--- src/rtl/rx_ctrl_pkg.sv ---
// Shared types and helpers for the receive-side symbol-timing controller.
package rx_ctrl_pkg;

    localparam int unsigned NUM_PHASES = 4;
    localparam int unsigned DV_W       = 18;
    localparam int unsigned MAG_W      = DV_W - 1;

    typedef enum logic [2:0] {
        StIdle,
        StSettle,
        StAccum,
        StCompare,
        StDone
    } search_state_e;

    // |dv| as unsigned MAG_W bits; the single most-negative code clamps to full scale.
    function automatic logic [MAG_W-1:0] sat_abs(input logic signed [DV_W-1:0] dv);
        logic [DV_W-1:0] mag;
        if (dv == {1'b1, {(DV_W-1){1'b0}}}) begin
            return {MAG_W{1'b1}};
        end
        mag = dv[DV_W-1] ? (~dv + {{(DV_W-1){1'b0}}, 1'b1}) : dv;
        return mag[MAG_W-1:0];
    endfunction

endpackage

--- src/rtl/phase_metric_acc.sv ---
// Magnitude accumulator for one phase window: sums saturated |dec_var| on enable.
module phase_metric_acc
    import rx_ctrl_pkg::*;
#(
    parameter int unsigned LOG2_SYMS = 8
) (
    input  logic                          clk_i,
    input  logic                          reset_i,
    input  logic                          clr_i,
    input  logic                          en_i,
    input  logic signed [DV_W-1:0]        dec_var_i,
    output logic [MAG_W+LOG2_SYMS-1:0]    acc_o
);

    localparam int unsigned ACC_W = MAG_W + LOG2_SYMS;

    logic [ACC_W-1:0] acc_q, acc_d;

    // Clear wins over accumulate; width leaves headroom for 2^LOG2_SYMS full-scale symbols.
    always_comb begin
        acc_d = acc_q;
        if (clr_i) begin
            acc_d = '0;
        end else if (en_i) begin
            acc_d = acc_q + ACC_W'(sat_abs(dec_var_i));
        end
    end

    // Accumulator register with synchronous reset.
    always_ff @(posedge clk_i) begin
        if (reset_i) begin
            acc_q <= '0;
        end else begin
            acc_q <= acc_d;
        end
    end

    assign acc_o = acc_q;

endmodule

--- src/rtl/sym_phase_search_ctrl.sv ---
// Symbol-timing phase search: steps the 4-way sample-phase select, measures the
// mean magnitude per phase, locks the strongest and pulses a downstream clear.
// Optional build macro MANUAL_PHASE_EN adds a manual phase override.
module sym_phase_search_ctrl
    import rx_ctrl_pkg::*;
#(
    parameter int unsigned LOG2_SYMS   = 8,
    parameter int unsigned SETTLE_SYMS = 4,
    parameter bit          AUTO_START  = 1'b1
) (
    input  logic                          sys_clk_i,
    input  logic                          reset_i,
    input  logic                          sym_clk_en_i,
    input  logic signed [DV_W-1:0]        dec_var_i,
    input  logic                          start_i,
`ifdef MANUAL_PHASE_EN
    input  logic                          manual_en_i,
    input  logic [1:0]                    manual_phase_i,
`endif
    output logic [1:0]                    phase_sel_o,
    output logic                          busy_o,
    output logic                          locked_o,
    output logic                          clr_acc_o,
    output logic [MAG_W+LOG2_SYMS-1:0]    best_metric_o
);

    localparam int unsigned ACC_W = MAG_W + LOG2_SYMS;
    // One counter serves both the settle and accumulate windows.
    localparam int unsigned CNT_W = (LOG2_SYMS > 4) ? LOG2_SYMS : 4;
    localparam logic [CNT_W-1:0] SETTLE_LAST = CNT_W'(SETTLE_SYMS - 1);
    localparam logic [CNT_W-1:0] ACCUM_LAST  = CNT_W'((2 ** LOG2_SYMS) - 1);
    localparam logic [1:0]       PHASE_LAST  = 2'(NUM_PHASES - 1);

    search_state_e    state_q, state_d;
    logic [1:0]       phase_q, phase_d;
    logic [1:0]       best_idx_q, best_idx_d;
    logic             busy_q, busy_d;
    logic             locked_q, locked_d;
    logic             auto_pend_q, auto_pend_d;
    logic [CNT_W-1:0] sym_cnt_q, sym_cnt_d;
    logic [ACC_W-1:0] best_q, best_d;
    logic [ACC_W-1:0] best_metric_q, best_metric_d;

    logic [ACC_W-1:0] acc;
    logic             acc_clr;
    logic             acc_en;

    phase_metric_acc #(
        .LOG2_SYMS (LOG2_SYMS)
    ) u_metric_acc (
        .clk_i     (sys_clk_i),
        .reset_i   (reset_i),
        .clr_i     (acc_clr),
        .en_i      (acc_en),
        .dec_var_i (dec_var_i),
        .acc_o     (acc)
    );

    // State and datapath registers; auto-start request is re-armed by every reset.
    always_ff @(posedge sys_clk_i) begin
        if (reset_i) begin
            state_q       <= StIdle;
            phase_q       <= '0;
            best_idx_q    <= '0;
            busy_q        <= 1'b0;
            locked_q      <= 1'b0;
            auto_pend_q   <= AUTO_START;
            sym_cnt_q     <= '0;
            best_q        <= '0;
            best_metric_q <= '0;
        end else begin
            state_q       <= state_d;
            phase_q       <= phase_d;
            best_idx_q    <= best_idx_d;
            busy_q        <= busy_d;
            locked_q      <= locked_d;
            auto_pend_q   <= auto_pend_d;
            sym_cnt_q     <= sym_cnt_d;
            best_q        <= best_d;
            best_metric_q <= best_metric_d;
        end
    end

    // Next-state and datapath updates for the search sequence.
    always_comb begin
        state_d       = state_q;
        phase_d       = phase_q;
        best_idx_d    = best_idx_q;
        busy_d        = busy_q;
        locked_d      = locked_q;
        auto_pend_d   = auto_pend_q;
        sym_cnt_d     = sym_cnt_q;
        best_d        = best_q;
        best_metric_d = best_metric_q;
        acc_clr       = 1'b0;

        unique case (state_q)
            StIdle: begin
                if (start_i || auto_pend_q) begin
                    state_d     = StSettle;
                    phase_d     = '0;
                    busy_d      = 1'b1;
                    locked_d    = 1'b0;
                    best_d      = '0;
                    best_idx_d  = '0;
                    sym_cnt_d   = '0;
                    acc_clr     = 1'b1;
                    auto_pend_d = 1'b0;
                end
            end
            StSettle: begin
                if (sym_clk_en_i) begin
                    if (sym_cnt_q == SETTLE_LAST) begin
                        sym_cnt_d = '0;
                        state_d   = StAccum;
                    end else begin
                        sym_cnt_d = sym_cnt_q + CNT_W'(1);
                    end
                end
            end
            StAccum: begin
                if (sym_clk_en_i) begin
                    if (sym_cnt_q == ACCUM_LAST) begin
                        sym_cnt_d = '0;
                        state_d   = StCompare;
                    end else begin
                        sym_cnt_d = sym_cnt_q + CNT_W'(1);
                    end
                end
            end
            StCompare: begin
                // Strict compare: on a tie the earlier (lower) phase is kept.
                if (acc > best_q) begin
                    best_d     = acc;
                    best_idx_d = phase_q;
                end
                acc_clr = 1'b1;
                if (phase_q == PHASE_LAST) begin
                    state_d = StDone;
                end else begin
                    phase_d = phase_q + 2'd1;
                    state_d = StSettle;
                end
            end
            StDone: begin
                phase_d       = best_idx_q;
                best_metric_d = best_q;
                locked_d      = 1'b1;
                busy_d        = 1'b0;
                state_d       = StIdle;
            end
            default: begin
                state_d = StIdle;
            end
        endcase

`ifdef MANUAL_PHASE_EN
        // Manual override aborts any search and parks the FSM on the chosen phase.
        if (manual_en_i) begin
            state_d     = StIdle;
            phase_d     = manual_phase_i;
            busy_d      = 1'b0;
            locked_d    = 1'b0;
            auto_pend_d = 1'b0;
            sym_cnt_d   = '0;
            acc_clr     = 1'b1;
        end
`endif
    end

    // Outputs and accumulator enable decoded from the current state.
    always_comb begin
        phase_sel_o   = phase_q;
        busy_o        = busy_q;
        locked_o      = locked_q;
        clr_acc_o     = (state_q == StDone);
        best_metric_o = best_metric_q;
        acc_en        = (state_q == StAccum) && sym_clk_en_i;
`ifdef MANUAL_PHASE_EN
        if (manual_en_i) begin
            phase_sel_o = manual_phase_i;
            busy_o      = 1'b0;
            locked_o    = 1'b0;
            clr_acc_o   = 1'b0;
            acc_en      = 1'b0;
        end
`endif
    end

endmodule

--- config.mk ---
export PLATFORM = asap7
export DESIGN_NAME = sym_phase_search_ctrl
export DESIGN_NICKNAME = d
export VERILOG_FILES = /design/src/rtl/rx_ctrl_pkg.sv /design/src/rtl/phase_metric_acc.sv /design/src/rtl/sym_phase_search_ctrl.sv
export SDC_FILE = /design/constraint.sdc
export NUM_CORES = 1
export LEC_CHECK = 0
export BUFFER_PORTS_ARGS = -buffer_cell BUFx2_ASAP7_75t_R
export CORE_ASPECT_RATIO = 1.2
export CORE_MARGIN = 1.5
export CORE_UTILIZATION = 59
export CORNER = TC
export DETAILED_ROUTE_END_ITERATION = 8
export GPL_TIMING_DRIVEN = 1
export PLACE_DENSITY_LB_ADDON = 0.08
export SLEW_MARGIN = 20
export SYNTH_ARGS = -nofsm -noshare
export SYNTH_HDL_FRONTEND = slang
export SYNTH_SLANG_ARGS = --single-unit
export TNS_END_PERCENT = 1
--- constraint.sdc ---
# times in ps, capacitances in fF
create_clock -name sys_clk_i -period 900 [get_ports sys_clk_i]
set_clock_uncertainty 20 [all_clocks]
set_input_delay 180 -clock sys_clk_i [delete_from_list [all_inputs] [get_ports sys_clk_i]]
set_output_delay 180 -clock sys_clk_i [all_outputs]
set_load 2 [all_outputs]
==> Word level (Yosys, flattened, before mapping) <==
Index checks and enable logic that the tools add are counted.
{ "word_totals": {"register_bits": 93, "wordCells": 80, "output_inout_bits": 30} }
{ "op_classes": {"muxes": 35, "n_lt_le_gt_ge": 1, "n_eq_ne": 15, "n_bitwise": 1, "add_sub_neg": 4, "reduce_logical": 14} }
{ "ops": {"columns": ["operator", "count"], "rows": [
  ["$mux 17", 5],
  ["$mux 25", 2],
  ["$pmux 25 s2", 1],
  ["$mux 8", 5],
  ["$add 25x17->25", 1],
  ["$gt 25x25->1", 1],
  ["$pmux 8 s3", 1],
  ["$eq 18x18->1 const B", 1],
  ["$mux 3", 6],
  ["$add 17x1->17 const B", 1],
  ["$not 17->17", 1],
  ["$ne 2x2->1 const B", 7],
  ["$pmux 3 s4", 1],
  ["$add 8x1->8 const B", 1],
  ["$eq 8x2->1 const B", 1],
  ["$eq 8x8->1 const B", 1],
  ["$eq 3x2->1 const B", 2],
  ["$mux 1", 6],
  ["$mux 2", 3],
  ["$pmux 1 s2", 3],
  ["$pmux 2 s3", 1],
  ["$reduce_and 3->1", 2],
  ["$reduce_bool 3->1", 2],
  ["$reduce_and 5->1", 1],
  ["other kinds (12)", 14]
]} }

==> Depth between registers and ports, before layout <==
Gate-level depths: netlist of run 1.
{ "depth": {"depth_word": 8, "depth_mapped": 17, "depth_no_buf": 15} }

==> By module <==
Synthesis of run 1 repeated with hierarchy kept, for this count alone.
{ "unflattened": {"hier_cells": 827, "hier_area_um2": 101.593} }
{ "by_module_without_submodules": {"columns": ["mod", "area_each_um2", "instances", "cells_each", "seq_area_each_um2"], "rows": [
  ["sym_phase_search_ctrl", 53.290, 1, 415, 19.829],
  ["phase_metric_acc", 48.304, 1, 412, 7.290]
]} }

==> Worst setup path before layout of run 1 <==
Ideal clock, no wire load.
{ "synth_path": {"path_type": "in2reg", "startpoint": "in dec_var_i[1]", "endpoint": "reg u_metric_acc.acc_q[16] (netlist: u_metric_acc.acc_o[16])", "arrival_time_ps": 712.1, "setup_ps": 6.3, "slack_ps": 161.5, "cell_stages": 17, "path_cell_list": "BUFx3 -> OR4x1 -> OR4x1 -> BUFx3 -> OA21x2 -> NOR2x1 -> FAx1 -> AND2x2 -> AO22x1 -> OA21x2 -> NOR3x1 -> AOI211x1 -> OA31x2 -> OR5x1 -> OA211x2 -> OR2x2 -> OR3x1"} }
{ "synth_via": {"elab_chain_cells": 8} }
{ "synth_lines": {"columns": ["item", "line_no", "rtl"], "rows": [
  ["start: declaration", "sym_phase_search_ctrl.sv:14", "input logic signed [DV_W-1:0] dec_var_i,"],
  ["branches (longest 4 deep; another with $add 17x1->17)", null, null],
  ["$mux 17 *", "rx_ctrl_pkg.sv:22", "mag = dv[DV_W-1] ? (~dv + {{(DV_W-1){1'b0}}, 1'b1}) : dv;"],
  ["$mux 17 *", "phase_metric_acc.sv:24", "end else if (en_i) begin"],
  ["$mux 17 *", "phase_metric_acc.sv:22", "if (clr_i) begin"],
  ["$add 25x17->25 *", "phase_metric_acc.sv:25", "acc_d = acc_q + ACC_W'(sat_abs(dec_var_i));"],
  ["end signal: assignment", "phase_metric_acc.sv:32", "acc_q <= '0;"],
  ["end signal: assignment", "phase_metric_acc.sv:34", "acc_q <= acc_d;"],
  ["end: declaration", "phase_metric_acc.sv:17", "logic [ACC_W-1:0] acc_q, acc_d;"]
]} }
Mark *: on every way between the ends. The select of a mux whose other input is x is not followed.
A chain may end at the register's enable or synchronous reset.

==> Worst setup path after layout of run 1 <==
{ "layout_path": {"startpoint": "in dec_var_i[6]", "endpoint": "reg u_metric_acc.acc_q[16] (netlist: u_metric_acc.acc_o[16])"} }
The elaborated chain is that of the path after synthesis.

==> results of run 1 <==
how the worst max path moves through the flow:
| stage | from | endpoint | slack (ps) |
|---|---|---|---|
| 2_1_floorplan | dec_var_i[1] | u_metric_acc.acc_o[16] | 162 |
| 3_3_place_gp | dec_var_i[7] | u_metric_acc.acc_o[16] | 137 |
| 3_5_place_dp | dec_var_i[7] | u_metric_acc.acc_o[16] | 125 |
| 4_1_cts | dec_var_i[7] | u_metric_acc.acc_o[16] | 192 |
| 5_1_grt | dec_var_i[7] | u_metric_acc.acc_o[16] | 179 |
| 6_report | dec_var_i[6] | u_metric_acc.acc_o[16] | 188 |
cell usage in the layout, fill, tap and decap left out, drive strengths merged, types with 25 or more instances in the layout:
cell,count
OR3,88
OA211,54
OA21,27
INV,97
AND3,37
BUF,70
OR4,54
NOR2,25
DFFHQN,93
AND2,36
OAI21,46
XNOR2,39
NAND2,39
AO21,41
critical path: stages:
cell and delay [ps]:
BUFx2 31, OR3x1 43, OR4x1 74, OA21x2 43, NOR2x1 16, FAx1 36
AND2x2 33, AO22x1 25, OA21x2 25, NOR3x1 24, AOI211x1 27, OA31x2 32
OR5x1 62, OA211x2 46, OR2x2 24, OR3x1 26
where the power goes:
part           switching, µW  internal, µW
sequential              5.75           127
combinational           64.7          39.3
clock                   42.3          51.6
cell families after synthesis:
group,count (synthesis),synth area share (%)
buffers and inverters,163,8.92
xor gates and xnor gates,47,7.16
and+or+nand+nor,337,30.1
adders and majority gates,9,1.19
AOI/OAI and AO/OA,236,26.8
DFF,93,25.8
registers in the layout, indices dropped and copies added (netlist names):
register and cells:
phase_sel_o 2, busy_o 1, best_q 25, best_metric_o 25, sym_cnt_q 8, locked_o 1, best_idx_q 2, auto_pend_q 1
state_q 3, u_metric_acc.acc_o 25
area by class of cell:
cell class | instances | area [µm²]
Timing Repair Buffer | 56 | 4.16
Clock buffer | 14 | 2.27
Tap cell | 106 | 3.09
Sequential cell | 93 | 27.1
Multi-Input combinational cell | 629 | 68.7
Clock inverter | 2 | 0.175
Fill cell | 961 | 64.2
Inverter | 95 | 4.16
routing by layer:
layer / global-route usage, % / part of all wire, %
M2: 20.4 / 38
M3: 22.3 / 54
M4: 1.24 / 6.1
M5: 1.85 / 1.3
M6: 0 / 0
M7: 0 / 0
stage by stage:
step                util (%)  hold WS, ps  power (µW)  cells  instance area [µm²]
finish                  63.1         34.8         331    995                  110
global route            63.1         36.7         339    995                  110
global placement        61.7         33.8         240    979                  107
CTS                     63.1         35.1         331    995                  110
floorplan                  -         32.6         233    885                  105
detailed placement      61.7         35.4         242    979                  107
==> flow_metrics.py, run 1 <==
metrics = {
    "critical_path": {
        "path_class": "in2reg",
        "cp_max_fo": 14,
        "r2r-start": "u_metric_acc.acc_o[7]",
        "r2r_cells": 9,
        "worst_setup_path_end_kind": "flop",
        "startpoint_type": "input pin",
        "arrival_ps": 753,
        "r2r_end": "best_q[9]",
        "reg2reg_slack_ps": 250,
        "cp.required_ps": 941,
    },
    "finish": {
        "layout.nets": 907,
        "antennaDiodeCount": 0,
        "synthToLayoutAreaGrowth_pct": 4.24,
        "layout-drive-gt1-share_pct": 30.7,
    },
    "timing": {
        "rsz0062_at_grt": "false",
        "timing.final.crit_share_pct": 79.1,
        "worst_pin_slew_ps": 218,
        "slew_violations": 0,
        "min_period_ps": 712,
        "slew_headroom_pct": 31.8,
        "finalWorstSetupSlack_ps": 188,
        "fin_tns_setup_ps": 0,
        "final-setup-viol-count": 0,
        "fmax_ghz": 1.41,
        "hold_viol_final": 0,
    },
    "drt": {
        "vias": 7976,
        "wl_m2_um": 806,
        "remaining_drc_errors": 0,
        "wl_um": 2120,
        "drtPass1Iterations": 4,
        "m3_length_um": 1150,
        "antenna_left": 0,
        "wire_per_inst_um": 2.13,
        "drt_iter0_drc": 190,
        "dr_wl_m4_um": 130,
        "vias_per_cell": 8.02,
    },
    "clock_tree": {
        "cts_resized": 0,
        "hold_buffers": 0,
        "clk_pin_slew_ps": 27,
        "cts_buffers": 9,
        "cts_sinks": 93,
        "cts-htree-levels": 3,
        "tritoncts": "done",
        "cts.path.max_buffers": 2,
        "post-cts-setup-buffers": 0,
        "clk_latency_ps": 66,
        "cts_root_buf": "BUFx4",
    },
    "logic_synthesis": {
        "netlist_top_cells_area": "DFFHQNx1 (26%), OR3x1 (7.3%), OA211x2 (6.0%)",
        "synth_warnings": 1,
        "syn-num-nets": 908,
        "seq_area_frac_synth_pct": 25.8,
        "synth.top_cells.by_count": "INVx1 (95), DFFHQNx1 (93), OR3x1 (88)",
        "synthFlopType": "DFFHQNx1",
        "synth_area_um2": 105,
        "synth_top_area_share_pct": 25.8,
        "yosysMostFrequentCell": "INVx1",
        "syn_avg_cell_area_um2": 0.119,
        "ys_types": 39,
        "async_flop_share_pct": 0,
        "yosys.area.top_type": "DFFHQNx1",
        "ys_ff_latch": 93,
        "syn_inst": 885,
    },
    "die": {
        "dieHeight_um": 17.6,
        "initial_core_util_pct": 60.5,
        "coreArea_um2": 174,
        "row_count": 53,
        "die_w_um": 15.2,
        "top_level_ports": 52,
        "dieArea_um2": 268,
    },
    "min_path": {
        "hold_class": "reg2reg",
        "holdPathStages": 1,
        "min_to": "auto_pend_q",
        "min_from": "auto_pend_q",
    },
    "global_routing": {
        "overflow": 0,
        "gr-usage-all-layers_pct": 9.57,
        "grt_pass1_wl_um": 3420,
        "grt_max_degree": 62,
        "grt_pass1_vias": 7242,
    },
    "power_and_ir_drop": {
        "leakage_uw": 0.104,
        "peakVddDrop_uv": 1420,
        "power-per-cell-area_nw_per_um2": 3020,
    },
    "placement": {
        "gp_congestion": 0.547,
        "portBuffers": 51,
        "place_ws_ps": 125,
        "hpwl_um": 1640,
    },
    "flow_run": {
        "drv_cap": 0,
    },
    "status": {
        "status": "complete, no violations",
    },
}
(Power assumes the default switching activity.)
==> run 2: changes to the inputs <==
==> constraint.sdc (replaced) <==
# times in ps, capacitances in fF
create_clock -name sys_clk_i -period 660 [get_ports sys_clk_i]
set_clock_uncertainty 20 [all_clocks]
set_input_delay 132 -clock sys_clk_i [delete_from_list [all_inputs] [get_ports sys_clk_i]]
set_output_delay 132 -clock sys_clk_i [all_outputs]
set_load 2 [all_outputs]
==> run 2 against run 1 <==
Against the previous run:
- final cell count increased by 2.8%
- register-to-register slack worse by 120 ps
- via count is 1.5% higher
- die area unchanged
==> flow_metrics.py, run 2 (synthesis results as in run 1) <==
metrics = {
    "status": {
        "status": "complete, no violations",
    },
    "min_path": {
        "hold_class": "reg2reg",
    },
    "clock_tree": {
        "clk_latency_ps": 66,
        "cts_sinks": 93,
        "hold_buffers": 0,
        "post-cts-setup-buffers": 0,
        "cts_buffers": 9,
        "cts_resized": 0,
        "cts_root_buf": "BUFx4",
        "tritoncts": "done",
        "cts.path.max_buffers": 2,
        "clk_pin_slew_ps": 26,
        "cts-htree-levels": 3,
    },
    "global_routing": {
        "gr-usage-all-layers_pct": 9.79,
        "grt_max_degree": 41,
        "grt_pass1_vias": 7466,
        "grt_pass1_wl_um": 3510,
        "overflow": 0,
    },
    "timing": {
        "fmax_ghz": 1.67,
        "rsz0062_at_grt": "false",
        "min_period_ps": 599,
        "slew_violations": 0,
        "fin_hold_ws_ps": 34.0,
        "slew_headroom_pct": 44.7,
        "final-setup-viol-count": 0,
        "timing.final.crit_share_pct": 90.7,
        "hold_viol_final": 0,
        "finalWorstSetupSlack_ps": 61.4,
        "worst_pin_slew_ps": 177,
    },
    "flow_run": {
        "drv_cap": 0,
    },
    "critical_path": {
        "cp.required_ps": 700,
        "worst_setup_path_end_kind": "flop",
        "cp_max_fo": 8,
        "path_class": "in2reg",
        "arrival_ps": 638,
        "startpoint_type": "input pin",
    },
    "drt": {
        "wl_um": 2160,
        "antenna_left": 0,
        "vias_per_cell": 7.91,
        "drt_iter0_drc": 202,
        "wire_per_inst_um": 2.12,
        "remaining_drc_errors": 0,
        "drtPass1Iterations": 4,
        "vias": 8095,
    },
    "placement": {
        "place_ws_ps": -1.14,
        "portBuffers": 51,
        "postPlaceCellArea_um2": 110,
        "gp_congestion": 0.559,
        "hpwl_um": 1700,
    },
    "finish": {
        "area.sequential_um2": 27.1,
        "nFillCells": 992,
        "synthToLayoutAreaGrowth_pct": 5.87,
        "final_cell_mix": "INVx1 (95), DFFHQNx1 (93), OR3x1 (88)",
        "layout-drive-gt1-share_pct": 32.8,
        "multi_input_area_um2": 68.7,
        "layout_commonest_cell": "INVx1",
        "layout.nets": 936,
        "antennaDiodeCount": 0,
        "finalInstanceArea_um2": 111,
    },
    "power_and_ir_drop": {
        "p_total_uw": 419,
        "peakVddDrop_uv": 1450,
        "leakage_uw": 0.106,
        "power-per-cell-area_nw_per_um2": 3760,
    },
    "die": {
        "dieHeight_um": 17.6,
        "initial_core_util_pct": 60.5,
        "dieArea_um2": 268,
        "top_level_ports": 52,
        "row_count": 53,
        "die_w_um": 15.2,
        "coreArea_um2": 174,
    },
}
## run 2: cell count changes in the layout (fill, tap and decap cells not counted)
cell,before,now
BUFx3,5,32
BUFx6f,0,2
BUFx24,2,0
BUFx10,2,1
BUFx2,52,53
INVx3,1,2
## run 2: layout make-up
class / count / share of cell area (%)
Clock inverter: 3 / 0.222
Inverter: 95 / 3.73
Timing Repair Buffer: 85 / 6.11
Multi-Input combinational cell: 629 / 61.7
Clock buffer: 12 / 1.14
Sequential cell: 93 / 24.3
Tap cell: 106 / 2.77
## run 2: path summary, 6_finish.rpt
check | start | endpoint | slack [ps] | cells after the start
worst min-delay path | auto_pend_q | auto_pend_q | 34 | 1
worst max register to register | u_metric_acc.acc_o[6] | best_q[9] | 127 | 9
worst max-delay path | dec_var_i[12] | u_metric_acc.acc_o[16] | 61 | 16
worst min register to register | auto_pend_q | auto_pend_q | 34 | 1
## run 2: report_power, final
part | total (µW) | internal, µW | switching (µW)
sequential | 181 | 173 | 7.67
combinational | 146 | 57.2 | 89.1
clock | 91.4 | 36.1 | 55.3
total | 419 | 267 | 152
## run 2: routing by layer
layer / wire [µm] / vias up / track usage (%)
M3: 1220 / 422 / 23.2
M6: 0 / 0 / 0
M5: 24 / 0 / 1.58
M7: 0 / - / 0
M2: 781 / 4412 / 20.3
M1: - / 3229 / -
M4: 141 / 32 / 1.48
## run 2: worst max-delay path, cell delays in order
cell and delay, ps:
BUFx2 17, OR4x1 41, OR3x1 51, OA21x2 40, NOR2x1 18, FAx1 27
AND2x2 28, AO22x1 25, OA21x2 26, NOR3x1 21, AOI211x1 26, OA31x2 32
OR5x1 54, OA211x2 47, OR2x2 23, OR3x1 26
## run 2: through the flow
stage	utilization (%)	setup TNS (ps)	instances
after floorplan	-	-80.3	885
after global placement	63.2	0	1008
after detailed placement	63.2	-1.14	1008
after CTS	64.1	0	1023
after global routing	64.1	0	1023
final	64.1	0	1023
